$ cat config.mk
export PLATFORM = ihp-sg13g2
export DESIGN_NAME = sobel_window_ctrl
export DESIGN_NICKNAME = d
export VERILOG_FILES = /design/src/rtl/sobel_pkg.sv /design/src/rtl/mod3_counter.sv /design/src/rtl/sobel_window_ctrl.sv
export SDC_FILE = /design/constraint.sdc
export NUM_CORES = 1
export LEC_CHECK = 0
export ABC_AREA = 1
export ABC_CLOCK_PERIOD_IN_PS = 3600
export CAP_MARGIN = 25
export CELL_PAD_IN_SITES_DETAIL_PLACEMENT = 1
export CELL_PAD_IN_SITES_GLOBAL_PLACEMENT = 1
export CORE_MARGIN = 20
export CORE_UTILIZATION = 50
export CTS_CLUSTER_SIZE = 8
export DETAILED_ROUTE_END_ITERATION = 16
export DONT_BUFFER_PORTS = 1
export MAX_ROUTING_LAYER = Metal4
export PLACE_DENSITY_LB_ADDON = 0.1
export RECOVER_POWER = 25
export SLEW_MARGIN = 10
export SYNTH_ARGS = -nofsm -noshare
export SYNTH_HDL_FRONTEND = slang
export SYNTH_SLANG_ARGS = --single-unit
$ cat constraint.sdc
create_clock -name clk -period 3.6 [get_ports clk]
set_input_delay 0.18 -clock clk [delete_from_list [all_inputs] [get_ports clk]]
set_output_delay 0.18 -clock clk [all_outputs]
set_load 0.005 [all_outputs]
$ cat src/rtl/sobel_pkg.sv
// Shared constants, FSM state type and small index helpers for the Sobel
// line-buffer scheduler.
package sobel_pkg;

    localparam int NUM_RAMS = 12;
    localparam int NUM_ROWS = 4;
    localparam int NUM_COLS = 3;
    localparam int ORDER_W  = 4;

    typedef enum logic [1:0] {
        IDLE,
        RUN,
        DRAIN
    } state_t;

    function automatic logic [1:0] mod3_inc(input logic [1:0] r);
        return (r == 2'd2) ? 2'd0 : r + 2'd1;
    endfunction

    // row is y mod 4, taken as the two LSBs of the line counter
    function automatic logic [ORDER_W-1:0] ram_idx(input logic [1:0] row,
                                                   input logic [1:0] col);
        return ORDER_W'(row) * ORDER_W'(NUM_COLS) + ORDER_W'(col);
    endfunction

endpackage

$ cat src/rtl/mod3_counter.sv
// Incrementing column counter that tracks value mod 3 and value / 3
// without a divider; clears synchronously on clr_i or on an increment at wrap.
module mod3_counter
    import sobel_pkg::*;
#(
    parameter int VW = 8,
    parameter int QW = 6
) (
    input  logic          clk,
    input  logic          rst,
    input  logic          clr_i,
    input  logic          inc_i,
    input  logic          wrap_i,
    output logic [VW-1:0] val_o,
    output logic [1:0]    rem_o,
    output logic [QW-1:0] quo_o
);

    logic [VW-1:0] val_q, val_d;
    logic [1:0]    rem_q, rem_d;
    logic [QW-1:0] quo_q, quo_d;

    always_comb begin
        val_d = val_q;
        rem_d = rem_q;
        quo_d = quo_q;
        if (clr_i || (inc_i && wrap_i)) begin
            val_d = '0;
            rem_d = '0;
            quo_d = '0;
        end else if (inc_i) begin
            val_d = val_q + VW'(1);
            rem_d = mod3_inc(rem_q);
            if (rem_q == 2'd2) begin
                quo_d = quo_q + QW'(1);
            end
        end
    end

    always_ff @(posedge clk or posedge rst) begin
        if (rst) begin
            val_q <= '0;
            rem_q <= '0;
            quo_q <= '0;
        end else begin
            val_q <= val_d;
            rem_q <= rem_d;
            quo_q <= quo_d;
        end
    end

    assign val_o = val_q;
    assign rem_o = rem_q;
    assign quo_o = quo_q;

endmodule

$ cat src/rtl/sobel_window_ctrl.sv
// Line-buffer write scheduler and 3x3 window read issuer for the Sobel
// pipeline: 4 line rows x 3 column banks, one window issued per cycle.
module sobel_window_ctrl
    import sobel_pkg::*;
#(
    parameter int IMG_W  = 160,
    parameter int IMG_H  = 120,
    parameter int ADDR_W = 6,
    parameter int CW     = 8
) (
    input  logic                clk,
    input  logic                rst,
    input  logic                start,
    input  logic                in_valid,
    input  logic [7:0]          in_pixel,
    output logic                in_ready,
    output logic [NUM_RAMS-1:0] wr_en,
    output logic [ADDR_W-1:0]   wr_addr,
    output logic [7:0]          wr_data,
    output logic [ADDR_W-1:0]   rd_addr0,
    output logic [ADDR_W-1:0]   rd_addr1,
    output logic [ADDR_W-1:0]   rd_addr2,
    output logic [ORDER_W-1:0]  order,
    output logic                win_valid,
    output logic [CW-1:0]       win_x,
    output logic [CW-1:0]       win_y,
    output logic                busy,
    output logic                frame_done
);

    localparam int XW = $clog2(IMG_W);
    localparam int YW = $clog2(IMG_H + 1);
    localparam logic [YW:0] H_L = (YW + 1)'(IMG_H);

    state_t state_q, state_d;
    logic   drain_q, drain_d;

    logic [XW-1:0]     wx_val, rx_val;
    logic [1:0]        wx_rem, rx_rem;
    logic [ADDR_W-1:0] wx_quo, rx_quo;
    logic [YW-1:0]     wy_q, wy_d, ry_q, ry_d;
    logic [YW:0]       wy_ext, ry_p3, ry_p4;

    logic clr, accept, issue, w_wrap, r_wrap, last_issue, ready_w;

    logic [NUM_RAMS-1:0] wr_en_q, wr_en_d;
    logic [ADDR_W-1:0]   wr_addr_q, wr_addr_d;
    logic [7:0]          wr_data_q, wr_data_d;

    // Pipeline: stage 1 = RAM address, stage 2 = RAM data/order, stage 3 = window out
    logic                v1_q, v2_q, v3_q, last1_q, last2_q, done_q;
    logic [ADDR_W-1:0]   rd0_q, rd1_q, rd2_q, rd0_d, rd1_d, rd2_d;
    logic [ORDER_W-1:0]  ord1_q, order_q;
    logic [CW-1:0]       x1_q, y1_q, x2_q, y2_q, x3_q, y3_q;

    assign wy_ext = {1'b0, wy_q};
    assign ry_p3  = {1'b0, ry_q} + (YW + 1)'(3);
    assign ry_p4  = {1'b0, ry_q} + (YW + 1)'(4);

    assign clr        = (state_q == IDLE) && start;
    assign ready_w    = (state_q == RUN) && (wy_ext < H_L) && (wy_ext < ry_p4);
    assign accept     = in_valid && ready_w;
    assign issue      = (state_q == RUN) && (wy_ext >= ry_p3);
    assign w_wrap     = (wx_val == XW'(IMG_W - 1));
    assign r_wrap     = (rx_val == XW'(IMG_W - 3));
    assign last_issue = issue && r_wrap && (ry_q == YW'(IMG_H - 3));

    mod3_counter #(.VW(XW), .QW(ADDR_W)) u_wcol (
        .clk    (clk),
        .rst    (rst),
        .clr_i  (clr),
        .inc_i  (accept),
        .wrap_i (w_wrap),
        .val_o  (wx_val),
        .rem_o  (wx_rem),
        .quo_o  (wx_quo)
    );

    mod3_counter #(.VW(XW), .QW(ADDR_W)) u_rcol (
        .clk    (clk),
        .rst    (rst),
        .clr_i  (clr),
        .inc_i  (issue),
        .wrap_i (r_wrap),
        .val_o  (rx_val),
        .rem_o  (rx_rem),
        .quo_o  (rx_quo)
    );

    always_comb begin
        state_d = state_q;
        drain_d = drain_q;
        case (state_q)
            IDLE:  if (start) state_d = RUN;
            RUN: begin
                if (last_issue) begin
                    state_d = DRAIN;
                    drain_d = 1'b0;
                end
            end
            DRAIN: begin
                if (drain_q) begin
                    state_d = IDLE;
                    drain_d = 1'b0;
                end else begin
                    drain_d = 1'b1;
                end
            end
            default: state_d = IDLE;
        endcase
    end

    always_comb begin
        wy_d      = wy_q;
        ry_d      = ry_q;
        wr_en_d   = '0;
        wr_addr_d = wr_addr_q;
        wr_data_d = wr_data_q;
        if (clr) begin
            wy_d = '0;
            ry_d = '0;
        end else begin
            if (accept && w_wrap) wy_d = wy_q + YW'(1);
            if (issue && r_wrap)  ry_d = ry_q + YW'(1);
        end
        if (accept) begin
            wr_en_d[ram_idx(wy_q[1:0], wx_rem)] = 1'b1;
            wr_addr_d = wx_quo;
            wr_data_d = in_pixel;
        end
        // Bank m reads word (rx + ((m - c) mod 3)) / 3: quotient, plus one when m < c
        rd0_d = (rx_rem == 2'd0) ? rx_quo : rx_quo + ADDR_W'(1);
        rd1_d = (rx_rem <= 2'd1) ? rx_quo : rx_quo + ADDR_W'(1);
        rd2_d = rx_quo;
    end

    always_ff @(posedge clk or posedge rst) begin
        if (rst) begin
            state_q   <= IDLE;
            drain_q   <= 1'b0;
            wy_q      <= '0;
            ry_q      <= '0;
            wr_en_q   <= '0;
            wr_addr_q <= '0;
            wr_data_q <= '0;
            v1_q      <= 1'b0;
            v2_q      <= 1'b0;
            v3_q      <= 1'b0;
            last1_q   <= 1'b0;
            last2_q   <= 1'b0;
            done_q    <= 1'b0;
            rd0_q     <= '0;
            rd1_q     <= '0;
            rd2_q     <= '0;
            ord1_q    <= '0;
            order_q   <= '0;
            x1_q      <= '0;
            y1_q      <= '0;
            x2_q      <= '0;
            y2_q      <= '0;
            x3_q      <= '0;
            y3_q      <= '0;
        end else begin
            state_q   <= state_d;
            drain_q   <= drain_d;
            wy_q      <= wy_d;
            ry_q      <= ry_d;
            wr_en_q   <= wr_en_d;
            wr_addr_q <= wr_addr_d;
            wr_data_q <= wr_data_d;
            v1_q      <= issue;
            last1_q   <= last_issue;
            if (issue) begin
                rd0_q  <= rd0_d;
                rd1_q  <= rd1_d;
                rd2_q  <= rd2_d;
                ord1_q <= ram_idx(ry_q[1:0], rx_rem);
                x1_q   <= CW'(rx_val) + CW'(1);
                y1_q   <= CW'(ry_q) + CW'(1);
            end
            v2_q    <= v1_q;
            last2_q <= v1_q && last1_q;
            if (v1_q) begin
                order_q <= ord1_q;
                x2_q    <= x1_q;
                y2_q    <= y1_q;
            end
            v3_q   <= v2_q;
            done_q <= v2_q && last2_q;
            if (v2_q) begin
                x3_q <= x2_q;
                y3_q <= y2_q;
            end
        end
    end

    assign in_ready   = ready_w;
    assign wr_en      = wr_en_q;
    assign wr_addr    = wr_addr_q;
    assign wr_data    = wr_data_q;
    assign rd_addr0   = rd0_q;
    assign rd_addr1   = rd1_q;
    assign rd_addr2   = rd2_q;
    assign order      = order_q;
    assign win_valid  = v3_q;
    assign win_x      = x3_q;
    assign win_y      = y3_q;
    assign busy       = (state_q != IDLE);
    assign frame_done = done_q;

endmodule

==> impl_metrics.csv, run 1 <==
group,metric,value,unit
clocking,cts_tree,"built",
synth,synth_warnings,1,
detailed_routing,routed_wl,23.1,mm
detailed_routing,vias,5141,
floorplanning,start_util,51.7,%
power_and_ir_drop,p_sw,1.14,mW
clocking,post-cts-setup-buffers,0,
clocking,cts.htree.levels,5,
critical_path,r2r_slack,1.29,ns
floorplanning,taps,0,
floorplanning,fp-row-count,41,
synth,synthFlopType,"dfrbpq_1",
detailed_routing,drtIter0Drc,176,
clocking,clk_latency,0.37,ns
synth,synthTopCellsByCount,"155 x dfrbpq_1, 115 x nand2_1, 87 x inv_1",
timing,finClkSkew,0.00750,ns
timing,relSlewSlack,81.4,%
timing,finalCritPeriodShare,64.2,%
critical_path,critical_path_arrival,2.55,ns
placement,routabilityCongestion,0.633,
power_and_ir_drop,peakVddDrop,11900,uV
grt,grtUsageTotal,11.0,%
detailed_routing,dr.pass1.iters,4,
power_and_ir_drop,power,5.65,mW
power_and_ir_drop,power_frac_clock,33.5,%
critical_path,start_kind,"flop",
synth,ys_ff_latch,155,
power_and_ir_drop,p_leak,654,nW
detailed_routing,routed-wl-metal4,610,um
min_path,min_path_type,"in2async",
detailed_routing,ant_nets,0,
detailed_routing,route.detailed.drc,0,
critical_path,critPathLaunch,"ry_q[3]",
grt,grt-ovfl-total,0,
detailed_routing,vias_per_cell,6.21,
floorplanning,die_w,200,um
run_status,status,"finished, violations left",
synth,avgSynthCellArea,17.2,um2
critical_path,r2r_start,"ry_q[3]",
grt,grt_pass1_wl,37.1,mm
synth,synth_top_area_share,59.5,%
finish,diodes,0,
synth,syn_nets,754,
finish,fillerInstances,1534,
finish,drive_above_1_share,8.70,%
placement,port_buffers,0,
synth,synthCells,742,
grt,antenna_found_initial,0,
finish,num-nets-final,837,
clocking,clockBufferDepth,3,
run_status,violations,"fanout limit",
critical_path,r2r_cells,14,
clocking,cts.sinks,155,
timing,setup_viol,0,
finish,syn2layout_area_growth,13.5,%
floorplanning,dieArea,0.0399,mm2
critical_path,crit_end,"u_rcol.rem_o[0]",
critical_path,path_max_fanout,8,
critical_path,reg2reg_to,"u_rcol.rem_o[0]",
detailed_routing,wire_per_inst,27.9,um
timing,tightest_slew,0.465,ns
timing,min_period,2.31,ns
floorplanning,core-area,0.0247,mm2
synth,ys_seq_area_share,59.5,%
power_and_ir_drop,seqPwrFrac,56.0,%
floorplanning,io_pins,80,
grt,grt_pass1_vias,5541,
power_and_ir_drop,power_density,390,mW/mm2
timing,slew_viol_final,0,
clocking,root_buffer,"buf_8",
detailed_routing,metal2Wirelength,13.1,mm
timing,max_freq,433,MHz
synth,synth_cell_types,31,
timing,hold_violations,0,
power_and_ir_drop,switching_share,20.2,%
floorplanning,dieHeight,200,um
timing,drv_fanout,1,
clocking,clk_pin_slew,0.03,ns
detailed_routing,metal3_length,9.34,mm
power_and_ir_drop,comb_power_share,10.5,%
power_and_ir_drop,p_int,4.51,mW
timing,finalSetupTns,0,ns
grt,grt_max_degree,17,
critical_path,endpoint_kind,"flop",
synth,yosysMostFrequentCell,"dfrbpq_1",
clocking,cts_made_buffers,49,
run,cap_violations,0,
synth,netlist_area,0.0128,mm2
critical_path,critPathKind,"reg2reg",
placement,hpwl,17.1,mm
synth,synth.area.top_cells,"dfrbpq_1 59%, nand2_1 6.5%, o21ai_1 5.5%",
critical_path,required,3.84,ns
timing,rsz0062_at_grt,"false",
synth,yosysTopAreaCell,"dfrbpq_1",
[cell type report]
cell class                      count  area [um2]  share of cell area (%)
Clock buffer                       49        1500                    10.4
Inverter                           91         506                    3.49
Multi-Input combinational cell    464        4320                    29.8
Sequential cell                   155        7590                    52.4
Timing Repair Buffer               64         537                    3.71
Clock inverter                      5        27.2                   0.188
[critical path: stages (launching register included)]
cell	delay, ns
dfrbpq_1	0.22
inv_1	0.11
nor3_2	0.18
nand3_1	0.18
nand2_1	0.10
nand2_2	0.06
xnor2_1	0.10
nand3_1	0.11
nand2_2	0.06
nand2_2	0.08
buf_1	0.19
o21ai_1	0.43
nor2_2	0.22
inv_1	0.09
o21ai_1	0.06
[cell usage in the layout, fill, tap and decap left out, types with 6 or more instances in the layout]
| cell | instances |
|---|---|
| nor2_1 | 71 |
| nor3_1 | 14 |
| mux2_1 | 23 |
| buf_1 | 56 |
| o21ai_1 | 78 |
| nand2b_1 | 9 |
| nand2_1 | 115 |
| nand4_1 | 8 |
| dfrbpq_1 | 155 |
| buf_8 | 33 |
| nor2_2 | 7 |
| nand2_2 | 8 |
| inv_1 | 92 |
| nor2b_1 | 6 |
| a21oi_1 | 57 |
| dlygate4sd3_1 | 8 |
| xnor2_1 | 23 |
| nand3_1 | 22 |
| buf_16 | 16 |
[stage by stage]
step / hold slack, ns / utilization (%) / area (um2) / instances / setup WS [ns]
2_1_floorplan: 0.191 / - / 12800 / 742 / 0.573
3_3_place_gp: 0.245 / 51.9 / 12800 / 766 / 1.48
3_5_place_dp: 0.247 / 51.9 / 12800 / 766 / 1.30
4_1_cts: 0.0631 / 58.7 / 14500 / 828 / 1.25
5_1_grt: 0.0557 / 58.7 / 14500 / 828 / 1.03
6_report: 0.0757 / 58.7 / 14500 / 828 / 1.29
[how the worst min path moves through the flow]
stage          depth (start not counted)    endpoint    start  slack [ns]
6_report                               1  wr_addr[0]      rst        0.08
5_1_grt                                1  wr_addr[3]      rst        0.06
4_1_cts                                1  wr_addr[0]      rst        0.06
3_5_place_dp                           2  frame_done  last2_q        0.25
3_3_place_gp                           2  frame_done  last2_q        0.25
2_1_floorplan                          0        v2_q     v1_q        0.19
[repair_timing]
action,in CTS,in global routing
gates resized for setup,0,0
hold buffers,8,0
endpoints found under the hold margin,8,0
[registers in the layout, indices dropped and copies added (netlist names), 7 cells and up]
signal        count
wr_en            12
u_rcol.val_o      8
u_wcol.val_o      8
win_x             8
win_y             8
wr_data           8
x1_q              8
x2_q              8
y1_q              8
y2_q              8
ry_q              7
wy_q              7
[metal layers]
layer,GRT usage (%),share of wire [%]
Metal5,-,0
Metal4,0.157,2.6
Metal3,11.7,40
Metal2,21.0,57
[logic make-up (layout without fill, tap and decap cells)]
family / Yosys count / count (layout) / share of synthesized area, %
and+or+nand+nor: 272 / 272 / 17.2
DFF: 155 / 155 / 59.5
AOI/OAI and AO/OA: 142 / 142 / 10.3
buffers and inverters: 123 / 209 / 6.64
xor gates and xnor gates: 27 / 27 / 3.07
muxes: 23 / 23 / 3.27
[power groups by stage]
stage	Clock (mW)	Sequential [mW]	Combinational (mW)
floorplan	0	3.11	0.467
global placement	0	3.19	0.548
detailed placement	0	3.20	0.578
CTS	1.91	3.18	0.599
global route	2.00	3.21	0.677
finish	1.89	3.16	0.591
Power figures use the tool's default switching activity.
==> run 2, diff against run 1 <==
Settings changed: ABC_CLOCK_PERIOD_IN_PS 3600 to 2200.
Clock period 3.6 ns to 2.2 ns, I/O delays scaled along.
==> run 2 against run 1 <==
- the flow still finishes with violations (fanout limit)
- first-iteration DRC count rose by 11%
- via count rose by 1.3%
- non-clock buffer count grew 10
- global-route usage down 0.14 points
- routed wire length is 1.3% lower
- clock power grew 64%
- hold slack worse by 0.042 ns
- final cell count grew 1.2%
- utilization increased by 0.42 points
- critical endpoint is now wr_data[6]
- highest routed layer unchanged
==> impl_metrics.csv, run 2 (same netlist as run 1, synthesis figures left out) <==
group,metric,value,unit
critical_path,critical_path_arrival,2.29,ns
grt,grtUsageTotal,10.9,%
detailed_routing,ant_nets,0,
floorplanning,start_util,51.7,%
min_path,hp-start,"in_valid",
clocking,root_buffer,"buf_8",
floorplanning,core-area,0.0247,mm2
timing,finalSetupTns,0,ns
timing,hold_violations,0,
min_path,min_path_type,"in2reg",
timing,finalCritPeriodShare,92.8,%
detailed_routing,dr.pass1.iters,4,
clocking,clk_pin_slew,0.03,ns
floorplanning,fp-row-count,41,
timing,relSlewSlack,88.4,%
floorplanning,die_w,200,um
floorplanning,io_pins,80,
clocking,clockBufferDepth,3,
placement,routabilityCongestion,0.638,
finish,largest_reg_flops,12,
grt,grt_pass1_vias,5643,
critical_path,endpoint_kind,"flop",
critical_path,max_stage_delay,0.25,ns
clocking,cts_made_buffers,49,
critical_path,start_kind,"flop",
critical_path,cp_cell_sequence,"inv_1 -> nor3_2 -> nand3_1 -> nand2_1 -> nand2_2 -> xnor2_1 -> nand3_1 -> nand2_2 -> nand2_2 -> nand3_1 -> buf_1 -> buf_1 -> mux2_1",
grt,grt_pass1_wl,36.7,mm
finish,final_common_cell,"dfrbpq_1",
placement,post-place-ws,0.128,ns
detailed_routing,wire_per_inst,27.2,um
power_and_ir_drop,peakVddDrop,5330,uV
critical_path,cp_slowest_cell,"buf_1",
detailed_routing,route.detailed.drc,0,
clocking,cts.htree.levels,5,
run_status,violations,"fanout limit",
finish,stdcell_count,838,
power_and_ir_drop,power_density,633,mW/mm2
critical_path,critPathKind,"reg2reg",
run,cap_violations,0,
floorplanning,taps,0,
timing,slew_viol_final,0,
clocking,cts_tree,"built",
timing,holdWs,0.0334,ns
finish,drive_above_1_share,9.07,%
critical_path,r2r_start,"ry_q[3]",
grt,antenna_found_initial,0,
detailed_routing,drtIter0Drc,195,
clocking,cts.sinks,155,
detailed_routing,vias,5206,
critical_path,required,2.45,ns
placement,port_buffers,0,
timing,min_period,2.04,ns
finish,syn2layout_area_growth,14.3,%
floorplanning,dieArea,0.0399,mm2
timing,finClkSkew,0.00370,ns
timing,setup_viol,0,
clocking,clk_latency,0.37,ns
critical_path,path_max_fanout,8,
timing,max_freq,490,MHz
grt,grt_max_degree,17,
detailed_routing,routed_wl,22.8,mm
floorplanning,dieHeight,200,um
timing,drv_fanout,1,
placement,hpwl,17.4,mm
finish,diodes,0,
placement,dp.cells,772,
finish,num-nets-final,847,
timing,tightest_slew,0.292,ns
finish,final_cell_mix,"155 x dfrbpq_1, 115 x nand2_1, 92 x inv_1",
timing,fin_ws,0.158,ns
critical_path,critPathLaunch,"ry_q[3]",
finish,fillerInstances,1544,
run_status,status,"finished, violations left",
detailed_routing,vias_per_cell,6.21,
power_and_ir_drop,p_leak,645,nW
grt,grt-ovfl-total,0,
## run 2: cell types whose count changed in the layout (fill, tap and decap cells not counted)
cell	before	now
buf_1	56	61
buf_2	0	3
dlygate4sd3_1	8	10
nor3_1	14	13
nor3_2	1	2
## run 2: area by class of cell
class,count,area (um2),area share [%]
Clock buffer,49,1500,10.3
Clock inverter,5,27.2,0.186
Inverter,91,506,3.47
Sequential cell,155,7590,52.0
Multi-Input combinational cell,464,4330,29.7
Timing Repair Buffer,74,633,4.34
## run 2: worst paths after layout
| kind | to | slack, ns | depth (start not counted) |
|---|---|---|---|
| worst max-delay path | wr_data[6] | 0.16 | 13 |
| worst min-delay path | wy_q[2] | 0.03 | 3 |
| worst max register to register | wr_data[6] | 0.16 | 13 |
| worst min register to register | frame_done | 0.25 | 2 |
| max in group asynchronous | y2_q[4] | 1.40 | 4 |
| min in group asynchronous | u_rcol.quo_o[5] | 0.17 | 2 |
## run 2: worst max-delay path: cells and delay by family, from the launching register on
kind | cells | cell delay, ns
XOR/XNOR | 1 | 0.12
buffers and inverters | 3 | 0.55
flip-flops | 1 | 0.22
multiplexers | 1 | 0.21
AND/OR/NAND/NOR | 8 | 0.83
## run 2: per-stage QoR
step	power (mW)	instance area, um2	utilization (%)
final	9.24	14600	59.1
after global routing	9.64	14600	59.1
after CTS	9.32	14600	59.0
after detailed placement	6.18	12900	52.1
after global placement	6.11	12900	52.1
after floorplan	5.84	12800	-
## run 2: what timing repair did
action	in CTS	in global routing
hold buffers	10	0
hold endpoints to repair	11	0
setup buffers	0	2
gates resized for setup	0	3
endpoints found under the setup margin	0	9
## run 2: power by group
group          switching, mW  internal (mW)  total [mW]
clock network          0.938           2.16        3.10
registers              0.342           4.84        5.18
logic                  0.575          0.388       0.963
## run 2: layer usage
metal   global-route usage, %  wire [um]  vias to the layer above
Metal3                   12.0       9580                       53
Metal1                      -          -                     2710
Metal5                      -          0                        -
Metal2                   20.3      13000                     2443
Metal4                      0        194                        0
